## src/rtl/addsub_serial.sv

```systemverilog
// ---------------------------------------------------------------------------
// addsub_serial
//
// Digit-serial adder/subtractor. Computes A+B or A-B over WIDTH bits, DIGIT
// bits per clock, through one carry-chained DIGIT-bit adder. A complete flag
// set (carry, signed overflow, zero, negative) is captured with the result.
//
// Handshakes (both directions): a transfer happens on a rising edge where
// valid and ready are both high. in_ready is high only in IDLE. out_valid is
// high only in DONE, and result/flags hold stable until out_ready is seen.
// Both ready/valid outputs are decoded from the state register only.
//
// Optional feature: define ADDSUB_SAT_EN to clamp an overflowing result to
// the most positive / most negative two's-complement value.
//
// Ports:
//   clk        clock, rising edge
//   rst        asynchronous active-high reset
//   in_valid   operand request          in_ready   operands accepted (IDLE)
//   op         0 = add, 1 = subtract    a, b       operands
//   out_valid  result valid (held)      out_ready  consumer accepts result
//   result     sum / difference         cout       carry out (sub: 1 = no borrow)
//   overflow   signed overflow          zero       result == 0
//   negative   result MSB               dbg_state  FSM state (IDLE/RUN/DONE)
// ---------------------------------------------------------------------------
module addsub_serial #(
  parameter int WIDTH = 8,
  parameter int DIGIT = 4
) (
  input  logic             clk,
  input  logic             rst,
  input  logic             in_valid,
  output logic             in_ready,
  input  logic             op,
  input  logic [WIDTH-1:0] a,
  input  logic [WIDTH-1:0] b,
  output logic             out_valid,
  input  logic             out_ready,
  output logic [WIDTH-1:0] result,
  output logic             cout,
  output logic             overflow,
  output logic             zero,
  output logic             negative,
  output logic [1:0]       dbg_state
);

  localparam int NDIG = WIDTH / DIGIT;
  localparam int CW   = (NDIG > 1) ? $clog2(NDIG) : 1;

  typedef enum logic [1:0] {
    S_IDLE = 2'd0,
    S_RUN  = 2'd1,
    S_DONE = 2'd2
  } state_t;

  state_t           state_q;
  logic [WIDTH-1:0] a_q;        // operand A, shifted right one digit per cycle
  logic [WIDTH-1:0] bx_q;       // effective operand (b or ~b), shifted likewise
  logic [WIDTH-1:0] acc_q;      // partial result, digits enter from the top
  logic             carry_q;
  logic [CW-1:0]    cnt_q;
  logic             a_msb_q;    // MSBs latched at accept for the overflow test
  logic             bx_msb_q;
  logic [WIDTH-1:0] result_q;
  logic             cout_q;
  logic             overflow_q;
  logic             zero_q;
  logic             negative_q;

  // Digit adder and next-state values
  logic [DIGIT:0]         dsum_d;
  logic [WIDTH+DIGIT-1:0] acc_cat_d;
  logic [WIDTH-1:0]       acc_d;
  logic [WIDTH-1:0]       final_d;
  logic                   ovf_d;
  logic                   last_d;

  always_comb begin
    dsum_d    = {1'b0, a_q[DIGIT-1:0]} + {1'b0, bx_q[DIGIT-1:0]}
              + {{DIGIT{1'b0}}, carry_q};
    // New digit goes in at the top, older digits move down one slot.
    acc_cat_d = {dsum_d[DIGIT-1:0], acc_q};
    acc_d     = acc_cat_d[WIDTH+DIGIT-1:DIGIT];
    last_d    = (cnt_q == CW'(NDIG - 1));
    // Signed overflow: operands share a sign that the result does not.
    ovf_d     = (a_msb_q == bx_msb_q) && (dsum_d[DIGIT-1] != a_msb_q);
`ifdef ADDSUB_SAT_EN
    if (ovf_d) begin
      final_d = a_msb_q ? {1'b1, {(WIDTH-1){1'b0}}} : {1'b0, {(WIDTH-1){1'b1}}};
    end else begin
      final_d = acc_d;
    end
`else
    final_d   = acc_d;
`endif
  end

  always_ff @(posedge clk or posedge rst) begin
    if (rst) begin
      state_q    <= S_IDLE;
      a_q        <= '0;
      bx_q       <= '0;
      acc_q      <= '0;
      carry_q    <= 1'b0;
      cnt_q      <= '0;
      a_msb_q    <= 1'b0;
      bx_msb_q   <= 1'b0;
      result_q   <= '0;
      cout_q     <= 1'b0;
      overflow_q <= 1'b0;
      zero_q     <= 1'b0;
      negative_q <= 1'b0;
    end else begin
      case (state_q)
        S_IDLE: begin
          if (in_valid) begin
            a_q      <= a;
            bx_q     <= op ? ~b : b;
            carry_q  <= op;       // +1 completes the two's complement of b
            cnt_q    <= '0;
            acc_q    <= '0;
            a_msb_q  <= a[WIDTH-1];
            bx_msb_q <= op ? ~b[WIDTH-1] : b[WIDTH-1];
            state_q  <= S_RUN;
          end
        end
        S_RUN: begin
          acc_q   <= acc_d;
          a_q     <= a_q >> DIGIT;
          bx_q    <= bx_q >> DIGIT;
          carry_q <= dsum_d[DIGIT];
          cnt_q   <= cnt_q + CW'(1);
          if (last_d) begin
            result_q   <= final_d;
            cout_q     <= dsum_d[DIGIT];
            overflow_q <= ovf_d;
            zero_q     <= (final_d == '0);
            negative_q <= final_d[WIDTH-1];
            state_q    <= S_DONE;
          end
        end
        S_DONE: begin
          if (out_ready) begin
            state_q <= S_IDLE;
          end
        end
        default: state_q <= S_IDLE;
      endcase
    end
  end

  assign in_ready  = (state_q == S_IDLE);
  assign out_valid = (state_q == S_DONE);
  assign result    = result_q;
  assign cout      = cout_q;
  assign overflow  = overflow_q;
  assign zero      = zero_q;
  assign negative  = negative_q;
  assign dbg_state = state_q;

endmodule

```

## config.mk

```make
export PLATFORM = asap7
export DESIGN_NAME = addsub_serial
export DESIGN_NICKNAME = d
export VERILOG_FILES = /design/src/rtl/addsub_serial.sv
export SDC_FILE = /design/constraint.sdc
export NUM_CORES = 1
export LEC_CHECK = 0
export BUFFER_PORTS_ARGS = -buffer_cell BUFx2_ASAP7_75t_R
export CORE_MARGIN = 2.5
export CORE_UTILIZATION = 45
export CORNER = BC
export CTS_CLUSTER_DIAMETER = 50
export DETAILED_ROUTE_END_ITERATION = 16
export PLACE_DENSITY = 0.7
export SLEW_MARGIN = 30
export SYNTH_ARGS = -nofsm -noshare
export SYNTH_HDL_FRONTEND = slang
export SYNTH_SLANG_ARGS = --single-unit
```

## constraint.sdc

```tcl
# times in ps, capacitances in fF
create_clock -name clk -period 200 [get_ports clk]
set_input_delay 10 -clock clk [delete_from_list [all_inputs] [get_ports clk]]
set_output_delay 10 -clock clk [all_outputs]
set_load 1 [all_outputs]
```

# [After elaboration in Yosys (flattened, before gate mapping)]
# Cells that the tools add are included.
[totals] ff_bits=42
[classes] n_eq_ne=7 n_reduce_logical=8 muxes=16 addsub=3 n_bitwise=2
[ops] op="case mux 8 bit (2 select lines)" count=3
[ops] op="two-way mux 8 bit" count=4
[ops] op="zero test 8 bit" count=1
[ops] op="inverter 8 bit" count=1
[ops] op="two-way mux 2 bit" count=3
[ops] op="case mux 2 bit (3 select lines)" count=1
[ops] op="AND reduction 2 bit" count=3
[ops] op="adder 4 x 4 -> 5 bit" count=1
[ops] op="adder 5 x 1 -> 5 bit" count=1
[ops] op="inequality test 2 bit, second input constant" count=2
[ops] op="case mux 1 bit (2 select lines)" count=2
[ops] op="two-way mux 1 bit" count=3
[ops] op="AND reduction 3 bit" count=1
[ops] op="== test 2 x 1 -> 1 bit, second input constant" count=1
[ops] op="== test 2 bit, second input constant" count=1
[ops] op="zero test 2 bit" count=1
[ops] op="inequality test 2 x 1 -> 1 bit, second input constant" count=1
[ops] op="nonzero test 2 bit" count=1
[ops] op="adder 1 bit, second input constant" count=1
[ops] op="== test 1 bit" count=1
[ops] op="logical AND 1 bit" count=1
[ops] op="inequality test 1 bit" count=1
[ops] op="inverter 1 bit" count=1

# [Longest topological paths before layout]
# Gate-level depths: netlist of the first run.
[depth] word_depth=4 ltp_mapped=7 ltp_nobuf=6

# [Worst setup path after synthesis of the first run]
# Ideal clock, no wire load.
[synth_timing] path_kind="register to register" startpoint="register bx_q[0]" endpoint="register zero_q, in the netlist zero" synth_period_minus_slack_ps=207.0 path_stages_with_launch=5 slack_ps=-7.0 setup_time_ps=14.9 required_time_ps=185.1 arrival_time_ps=192.1 path_cell_list="DFFASRHQNx1 FAx1 FAx1 AND4x1 AO32x1"
[synth_via] elab_chain_cells=3
[synth_rtl] item="start, declared" line_no="58" source="logic [WIDTH-1:0] bx_q;"
[synth_rtl] item="start signal, assigned" line_no="118" source="bx_q <= op ? ~b : b;"
[synth_rtl] item="start signal, assigned" line_no="130" source="bx_q <= bx_q >> DIGIT;"
[synth_rtl] item="adder 4 x 4 -> 5 bit" line_no="79" source="dsum_d = {1'b0, a_q[DIGIT-1:0]} + {1'b0, bx_q[DIGIT-1:0]}"
[synth_rtl] item="adder 5 x 1 -> 5 bit" line_no="80" source="+ {{DIGIT{1'b0}}, carry_q};"
[synth_rtl] item="zero test 8 bit" line_no="137" source="zero_q <= (final_d == '0);"
[synth_rtl] item="end signal, assigned" line_no="137"
[synth_rtl] item="end, declared" line_no="67" source="logic zero_q;"
# Every way passes these cells.
# A chain may end at the register's enable or synchronous reset.

# [Worst setup path in the final report of the first run]
[layout_timing] startpoint="register a_q[0]" endpoint="register result_q[6], in the netlist result[6]"
[layout_via] elab_chain_cells=2
[layout_rtl] item="start, declared" line_no="57" source="logic [WIDTH-1:0] a_q;"
[layout_rtl] item="start signal, assigned" line_no="129" source="a_q <= a_q >> DIGIT;"
[layout_rtl] item="adder 4 x 4 -> 5 bit" line_no="79"
[layout_rtl] item="adder 5 x 1 -> 5 bit" line_no="80"
[layout_rtl] item="end signal, assigned" line_no="134" source="result_q <= final_d;"
[layout_rtl] item="end, declared" line_no="64" source="logic [WIDTH-1:0] result_q;"
# Every way passes these cells.

==> results.yml, run 1 <==
global_route:
  overflow: 0
  grt_usage_pct: 4.212
  grt_pass1_vias: 1881
  grt_max_degree: 21
  grt_pass1_wl_um: 910
route:
  dr_wl_m3_um: 278
  wl_per_cell_um: 1.664
  wl_m2_um: 198
  ant_nets: 0
  vias: 1990
  routed_wl_um: 569
  viasPerCell: 5.819
  drt_iter0_drc: 95
  detailedRoute.firstPassIterationCount: 2
  m4_length_um: 63
  drcViolationCount: 0
synth:
  ys_ff_latch: 37
  synthFlopType: "DFFASRHQNx1"
  synth_top_cells_by_count: "37 x DFFASRHQNx1, 23 x INVx1, 18 x NAND2x1, 11 x OA21x2, 11 x OAI22x1"
  synth_top_area_share_pct: 49.03
  yosysMostFrequentCell: "DFFASRHQNx1"
  synth.avg_cell_area_sq_um: 0.1616
  synthCells: 177
  yosysTopAreaCell: "DFFASRHQNx1"
  ys_top_cells_by_area: "DFFASRHQNx1 49%, OAI22x1 5.6%, NAND2x1 5.5%"
  ys_seq_area_share_pct: 49.03
  yosys_warnings: 1
  synth_cell_types: 36
  async_flop_share_pct: 100.0
  syn_area_sq_um: 28.61
die:
  io_pins: 37
  core_area_sq_um: 59.60
  initial_core_util_pct: 47.99
  fp.dieArea_sq_um: 168.3
  rows: 28
  dieHeight_um: 12.97
  die_w_um: 12.97
clocking:
  path_clk_slew_ps: 25
  cts_tree: "built"
  clock_latency_ps: 38
  clockBufferDepth: 2
  cts_sinks: 37
  cts_root_buf: "BUFx2"
  cts_max_level: 2
  numCtsBuffers: 5
cells_and_area:
  areaGrowthSynthToFinish_pct: 30.63
  drive_gt1_share_pct: 45.45
  fill_cells: 324
  finalNetCount: 308
  num_antenna_cells: 0
timing:
  skew_ps: 3.334
  relSlewSlack_pct: 62.07
  whs_ps: 2.024
  period_needed_ps: 204.7
  rsz0062_at_grt: "yes"
  worstMarginPinSlew_ps: 121.4
  finalCritPeriodShare_pct: 102.3
  hold_violations: 0
  setup_viol: 1
  fmax_mhz: 4885
  post-route-worst-setup-slack_ps: -4.691
  slew_viol_final: 0
critical_path:
  worst_setup_path_end_kind: "flop"
  startpoint_type: "flop"
  crit_type: "flop to flop"
  reg2reg_from: "a_q[0]"
  cp_max_fo: 3
  cp.required_ps: 226
  cp.arrival_ps: 230
  startpoint: "a_q[0]"
placed_design:
  detailedPlace.worstSlack_ps: -0.9868
  place.detailed.hpwl_um: 436.6
  place.gp.congestion: 0.5247
  port_buffers: 36
power_and_ir_drop:
  p_leak_nw: 17.48
  ir_drop_mv: 10.24
  power_w: 0.001729
  p_per_area_mw_per_mm2: 46260
hold_path:
  holdCritStartpoint: "b[7]"
  hold_path.class: "primary input to flop"
outcome:
  outcome: "complete, but fails checks"
  violations: "setup timing"
flow_run:
  drv_cap: 0
==> layer usage <==
layer  share of wire, %  global-route usage, %  up-vias
M4                   11                  2.240       25
M6                    0                      0        0
M5                  4.9                  1.529        0
M1                    -                      -      768
M7                    0                      0        -
M2                   35                  8.429     1098
M3                   49                  8.397       99
==> critical path, cell delays in order, from the launching register on <==
cell         delay (ps)
DFFASRHQNx1          53
FAx1                 33
FAx1                 25
XNOR2x2              26
XNOR2x2              28
NAND2x1               9
OA21x2               17
==> final cells by class <==
class                      instances  area, sq um  share of cell area (%)
sequential                        37        14.03                   37.53
multi-input combinational        102        12.04                   32.23
timing repair buffer              77        5.876                   15.72
tap                               56        1.633                   4.370
tie                               37        1.618                   4.331
inverter                          25        1.225                   3.277
clock buffer                       8       0.9477                   2.536
==> stage by stage <==
stage          area, sq um  TNS (ps)  utilization, %  std cells
5_1_grt              37.37    -42.94           62.70        342
6_report             37.37    -4.691           62.70        342
2_1_floorplan        30.18    -4.546               -        213
3_5_place_dp         34.26   -0.9868           57.49        305
3_3_place_gp         34.26         0           57.49        305
4_1_cts              36.96    -5.928           62.01        337
==> kinds of logic (layout without fill, tap and decap cells) <==
family          Yosys count  in the layout  synth area share (%)
compound gates           53             53                 22.22
buf+inv                  37            110                 8.716
xor+xnor                 11             11                 6.167
simple gates             33             33                 10.91
other cells               1             37                0.1529
fa+ha+maj                 5              5                 2.803
flops                    37             37                 49.03
==> flip-flops by register name (all words and copies together) (netlist names), 2 cells and up <==
name / flops
a_q: 8
dbg_state: 2
bx_q: 8
result: 8
acc_q: 4
==> worst paths after layout <==
check,end,cells past startpoint,slack [ps]
max,result[6],6,-5
min,bx_msb_q,3,2
max reg2reg,result[6],6,-5
min reg2reg,bx_q[4],1,39
max in group asynchronous,result[5],4,133
min in group asynchronous,bx_q[4],3,6
==> what timing repair did <==
item / CTS / global route
pin swaps: 0 / 4
setup buffers: 0 / 2
gates cloned: 0 / 0
hold buffers: 24 / 3
endpoints found under the hold margin: 32 / 3
endpoints found under the setup margin: 2 / 6
gates resized for setup: 0 / 1
==> power by group <==
part | internal [W] | total, W | switching, W
combinational | 0.000500 | 0.000947 | 0.000447
clock | 0.000112 | 0.000204 | 0.0000915
sequential | 0.000459 | 0.000578 | 0.000119
total | 0.00107 | 0.00173 | 0.000658
==> placed cells by master (no fill, tap or decap), types with 2 or more instances in the layout <==
cell type | synthesis | routed
BUFx8 | 0 | 2
TIEHIx1 | 1 | 37
BUFx2 | 4 | 68
AOI21x1 | 4 | 4
OA22x2 | 3 | 3
AO32x1 | 6 | 6
XNOR2x2 | 9 | 9
BUFx3 | 5 | 13
MAJx2 | 3 | 3
AND4x1 | 2 | 2
OAI22x1 | 11 | 11
NOR2x1 | 2 | 2
INVx2 | 1 | 2
AND2x2 | 4 | 4
OAI21x1 | 2 | 2
OA21x2 | 11 | 11
AO22x1 | 2 | 2
NAND2x1 | 18 | 18
XOR2x2 | 2 | 2
AO21x1 | 7 | 7
OA211x2 | 4 | 4
DFFASRHQNx1 | 37 | 37
FAx1 | 2 | 2
INVx1 | 23 | 22
Note: power is estimated with default switching activity, not from simulation.
==> run 2, diff against run 1 <==
- CELL_PAD_IN_SITES_DETAIL_PLACEMENT: unset -> 1
- CELL_PAD_IN_SITES_GLOBAL_PLACEMENT: unset -> 1
- CORE_UTILIZATION: 45 -> 42
- PLACE_DENSITY: 0.7 -> unset
- PLACE_DENSITY_LB_ADDON: unset -> 0.1
==> results.yml, run 2 (same netlist as run 1, synthesis figures left out) <==
outcome:
  outcome: "complete, but fails checks"
  violations: "setup timing"
flow_run:
  drv_cap: 0
power_and_ir_drop:
  p_int_w: 0.001059
  p_per_area_mw_per_mm2: 46330
  switchingPower_w: 0.0006747
  comb_power_share_pct: 57.5
  p_leak_nw: 17.35
  p_sw_share_pct: 38.91
  pwr-share-clk_pct: 8.8
  power_w: 0.001734
  ir_drop_mv: 8.836
  p_seq_share_pct: 33.6
route:
  top_layer_used: "M5"
  wl_per_cell_um: 1.818
  routed_wl_um: 631
  drt_iter0_drc: 49
  drcViolationCount: 0
  m4_length_um: 54
  vias: 1992
  ant_nets: 0
  wl_m2_um: 217
  dr_wl_m3_um: 336
  detailedRoute.firstPassIterationCount: 3
  viasPerCell: 5.741
clocking:
  clock_latency_ps: 39
  clockBufferDepth: 2
  numCtsBuffers: 5
  cts_max_level: 2
  cts_root_buf: "BUFx2"
  path_clk_slew_ps: 24
  cts_tree: "built"
  cts_sinks: 37
timing:
  period_needed_ps: 209.0
  slew_viol_final: 0
  whs_ps: 3.062
  skew_ps: 3.169
  rsz0062_at_grt: "yes"
  finalCritPeriodShare_pct: 104.5
  setup_tns_ps: -20.85
  post-route-worst-setup-slack_ps: -9.026
  relSlewSlack_pct: 71.80
  fmax_mhz: 4784
  worstMarginPinSlew_ps: 90.25
  hold_violations: 0
  setup_viol: 5
cells_and_area:
  register_area_sq_um: 14.03
  final_cell_mix: "69 x BUFx2, 37 x DFFASRHQNx1, 37 x TIEHIx1"
  multi_input_area_sq_um: 12.04
  final_common_cell: "BUFx2"
  finalNetCount: 312
  areaGrowthSynthToFinish_pct: 30.84
  fill_cells: 468
  drive_gt1_share_pct: 45.67
  final_area_sq_um: 37.43
  num_antenna_cells: 0
critical_path:
  worst_setup_path_end_kind: "flop"
  crit_path_top_delay_cell: "DFFASRHQNx1"
  startpoint_type: "flop"
  slowest_delay_ps: 53
  cp.arrival_ps: 235
  cp_max_fo: 3
  cp.required_ps: 226
  path_buf_inv: 0
  crit_chain: "FAx1, FAx1, XNOR2x2, XNOR2x2, NAND2x1, OA21x2"
  crit_type: "flop to flop"
  crit_family: "adder cells"
die:
  core_area_sq_um: 64.27
  dieHeight_um: 13.25
  io_pins: 37
  fp.dieArea_sq_um: 175.6
  die_w_um: 13.25
  rows: 29
  initial_core_util_pct: 44.51
hold_path:
  hold_path.class: "primary input to flop"
placed_design:
  place.detailed.hpwl_um: 468.4
  place.gp.congestion: 0.5116
  port_buffers: 36
  placed_area_sq_um: 34.32
global_route:
  grt_pass1_vias: 1981
  grt_max_degree: 38
  overflow: 0
  grt_pass1_wl_mm: 1.024
  grt_usage_pct: 4.482
run 2: changes by cell type in the layout (fill, tap and decap cells not counted), sizes merged:
cell  before  now
BUF       85   87
INV       25   26
run 2: final cells by class:
| type | count | area share, % |
|---|---|---|
| tie | 37 | 4.324 |
| inverter | 25 | 3.233 |
| timing repair buffer | 81 | 16.60 |
| multi-input combinational | 102 | 32.18 |
| sequential | 37 | 37.48 |
| clock buffer | 6 | 1.441 |
| clock inverter | 1 | 0.2337 |
| tap | 58 | 4.519 |
run 2: power groups by stage:
stage,Sequential (W),Combinational (W),Clock [W]
2_1_floorplan,0.000562,0.000768,0
3_3_place_gp,0.000592,0.000902,0
3_5_place_dp,0.000595,0.000908,0
4_1_cts,0.000586,0.000965,0.000155
5_1_grt,0.000593,0.00105,0.000164
6_report,0.000583,0.000998,0.000153
run 2: metal layers:
layer / vias up / track usage [%]
M5: 0 / 1.317
M6: 0 / 0
M2: 1119 / 8.133
M7: - / 0
M3: 71 / 9.813
M4: 27 / 2.408
M1: 775 / -
run 2: final timing paths:
| check | slack (ps) | endpoint | from | cells after the start |
|---|---|---|---|---|
| worst max register to register | -9 | result[6] | a_q[0] | 6 |
| worst max-delay path | -9 | result[6] | a_q[0] | 6 |
| worst min register to register | 39 | bx_q[4] | bx_q[4] | 1 |
| max in group asynchronous | 168 | bx_q[7] | rst | 4 |
| min in group asynchronous | 3 | zero | rst | 4 |
| worst min-delay path | 3 | bx_q[2] | b[2] | 4 |
run 2: timing repair:
item                                    4_1_cts  5_1_grt
resized for setup                             0        0
endpoints found under the setup margin        5        6
hold endpoints to repair                     52        2
hold buffers                                 26        2
setup buffers                                 2        3
pin swaps                                     3        3
run 2: metrics by stage:
| step | util, % | std cells | worst slack (ps) |
|---|---|---|---|
| 5_1_grt | 58.24 | 347 | -13.59 |
| 3_5_place_dp | 53.40 | 307 | -5.493 |
| 3_3_place_gp | 53.40 | 307 | -2.431 |
| 2_1_floorplan | - | 213 | -2.480 |
| 4_1_cts | 57.60 | 342 | -9.478 |
| 6_report | 58.24 | 347 | -9.026 |
run 2: worst register-to-register path, stage by stage, from the launching register on:
cell and delay [ps]:
DFFASRHQNx1 53, FAx1 37, FAx1 27, XNOR2x2 26, XNOR2x2 28, NAND2x1 9, OA21x2 17
==> run 3, diff against run 2 <==
- RECOVER_POWER: unset -> 25
==> results.yml, run 3 (same netlist as run 1, synthesis figures left out) <==
clocking:
  cts_tree: "built"
  numCtsBuffers: 5
  cts_max_level: 2
  clockBufferDepth: 2
  path_clk_slew_ps: 24
  cts.repair.resized: 0
  cts_root_buf: "BUFx2"
  cts_sinks: 37
  clock_latency_ps: 39
placed_design:
  place.gp.congestion: 0.5116
  place.detailed.hpwl_um: 468.4
  placed_cells: 307
  placed_area_sq_um: 34.32
  port_buffers: 36
cells_and_area:
  instances_no_fill: 347
  final_cell_mix: "70 x BUFx2, 37 x DFFASRHQNx1, 37 x TIEHIx1"
  final_common_cell: "BUFx2"
  finalNetCount: 312
  areaGrowthSynthToFinish_pct: 30.78
  final_area_sq_um: 37.41
  num_antenna_cells: 0
  drive_gt1_share_pct: 45.67
  final_util_pct: 58.21
critical_path:
  crit_family: "adder cells"
  cp_max_fo: 3
  startpoint_type: "flop"
  crit_path_top_delay_cell: "DFFASRHQNx1"
  crit_type: "flop to flop"
  path_buf_inv: 0
  cp.arrival_ps: 235
  cp.required_ps: 226
  slowest_delay_ps: 53
  crit_chain: "FAx1, FAx1, XNOR2x2, XNOR2x2, NAND2x1, OA21x2"
  worst_setup_path_end_kind: "flop"
timing:
  whs_ps: 3.062
  slew_viol_final: 0
  setup_tns_ps: -20.85
  rsz0062_at_grt: "yes"
  relSlewSlack_pct: 61.12
  fmax_mhz: 4784
  post-route-worst-setup-slack_ps: -9.026
  hold_violations: 0
  setup_viol: 5
  finalCritPeriodShare_pct: 104.5
  period_needed_ps: 209.0
  worstMarginPinSlew_ps: 124.4
  skew_ps: 3.169
global_route:
  grt_max_degree: 38
  grt_usage_pct: 4.482
  grt_pass1_vias: 1981
  grt_pass1_wl_mm: 1.024
  overflow: 0
route:
  viasPerCell: 5.741
  vias: 1992
  drt_iter0_drc: 49
  detailedRoute.firstPassIterationCount: 3
  ant_nets: 0
  drcViolationCount: 0
  wl_per_cell_um: 1.818
  routed_wl_um: 631
die:
  die_w_um: 13.25
  dieHeight_um: 13.25
  fp.dieArea_sq_um: 175.6
  io_pins: 37
  core_area_sq_um: 64.27
  initial_core_util_pct: 44.51
  rows: 29
outcome:
  violations: "setup timing"
  outcome: "complete, but fails checks"
power_and_ir_drop:
  comb_power_share_pct: 57.5
  switchingPower_w: 0.0006746
  p_per_area_mw_per_mm2: 46340
  p_int_w: 0.001059
  p_sw_share_pct: 38.91
  p_leak_nw: 17.33
  pwr-share-clk_pct: 8.8
  ir_drop_mv: 8.837
  p_seq_share_pct: 33.6
hold_path:
  hold_path.class: "primary input to flop"
flow_run:
  drv_cap: 0
[run 3: changes by cell type in the layout (fill, tap and decap cells not counted)]
cell / delta
BUFx3: -1
BUFx2: +1
[run 3: final cells by class]
cell class                      instances  area (sq um)
Tap cell                               58         1.691
Timing Repair Buffer                   81         6.197
Clock buffer                            6        0.5395
Tie cell                               37         1.618
Sequential cell                        37         14.03
Fill cell                             467         26.86
Clock inverter                          1       0.08748
Multi-Input combinational cell        102         12.04
Inverter                               25         1.210
[run 3: metal layers]
| metal | up-vias | part of all wire, % | wire [um] | global-route usage [%] |
|---|---|---|---|---|
| M5 | 0 | 3.6 | 23 | 1.317 |
| M3 | 71 | 53 | 336 | 9.813 |
| M4 | 27 | 8.6 | 54 | 2.408 |
| M6 | 0 | 0 | 0 | 0 |
| M2 | 1119 | 34 | 217 | 8.133 |
| M7 | - | 0 | 0 | 0 |
| M1 | 775 | - | - | - |
[run 3: power groups by stage]
| stage | sequential [W] | combinational [W] | clock [W] |
|---|---|---|---|
| after detailed placement | 0.000595 | 0.000908 | 0 |
| final | 0.000583 | 0.000997 | 0.000153 |
| after global placement | 0.000592 | 0.000902 | 0 |
| after floorplan | 0.000562 | 0.000768 | 0 |
| after CTS | 0.000586 | 0.000965 | 0.000155 |
| after global routing | 0.000593 | 0.00105 | 0.000164 |
[run 3: worst paths after layout]
path                            cells past startpoint         to    start  slack [ps]
min in group asynchronous                           4       zero      rst          14
worst max-delay path                                6  result[6]   a_q[0]          -9
worst min register to register                      1    bx_q[4]  bx_q[4]          39
worst min-delay path                                4    bx_q[2]     b[2]           3
worst max register to register                      6  result[6]   a_q[0]          -9
max in group asynchronous                           4    bx_q[7]      rst         154
[run 3: worst min-delay path, stage by stage]
cell	delay, ps
BUFx2	10
XNOR2x2	16
OA22x2	13
OAI22x1	6
[run 3: repair_timing]
item / in CTS / in global routing
pin swaps: 3 / 3
setup endpoints to repair: 5 / 6
hold buffers: 26 / 2
setup buffers: 2 / 3
endpoints found under the hold margin: 52 / 2
[run 3: metrics by stage]
stage / setup slack [ps] / power [W]
after floorplan: -2.480 / 0.001330
after global placement: -2.431 / 0.001494
after detailed placement: -5.493 / 0.001503
after CTS: -9.478 / 0.001705
after global routing: -13.59 / 0.001806
final: -9.026 / 0.001734
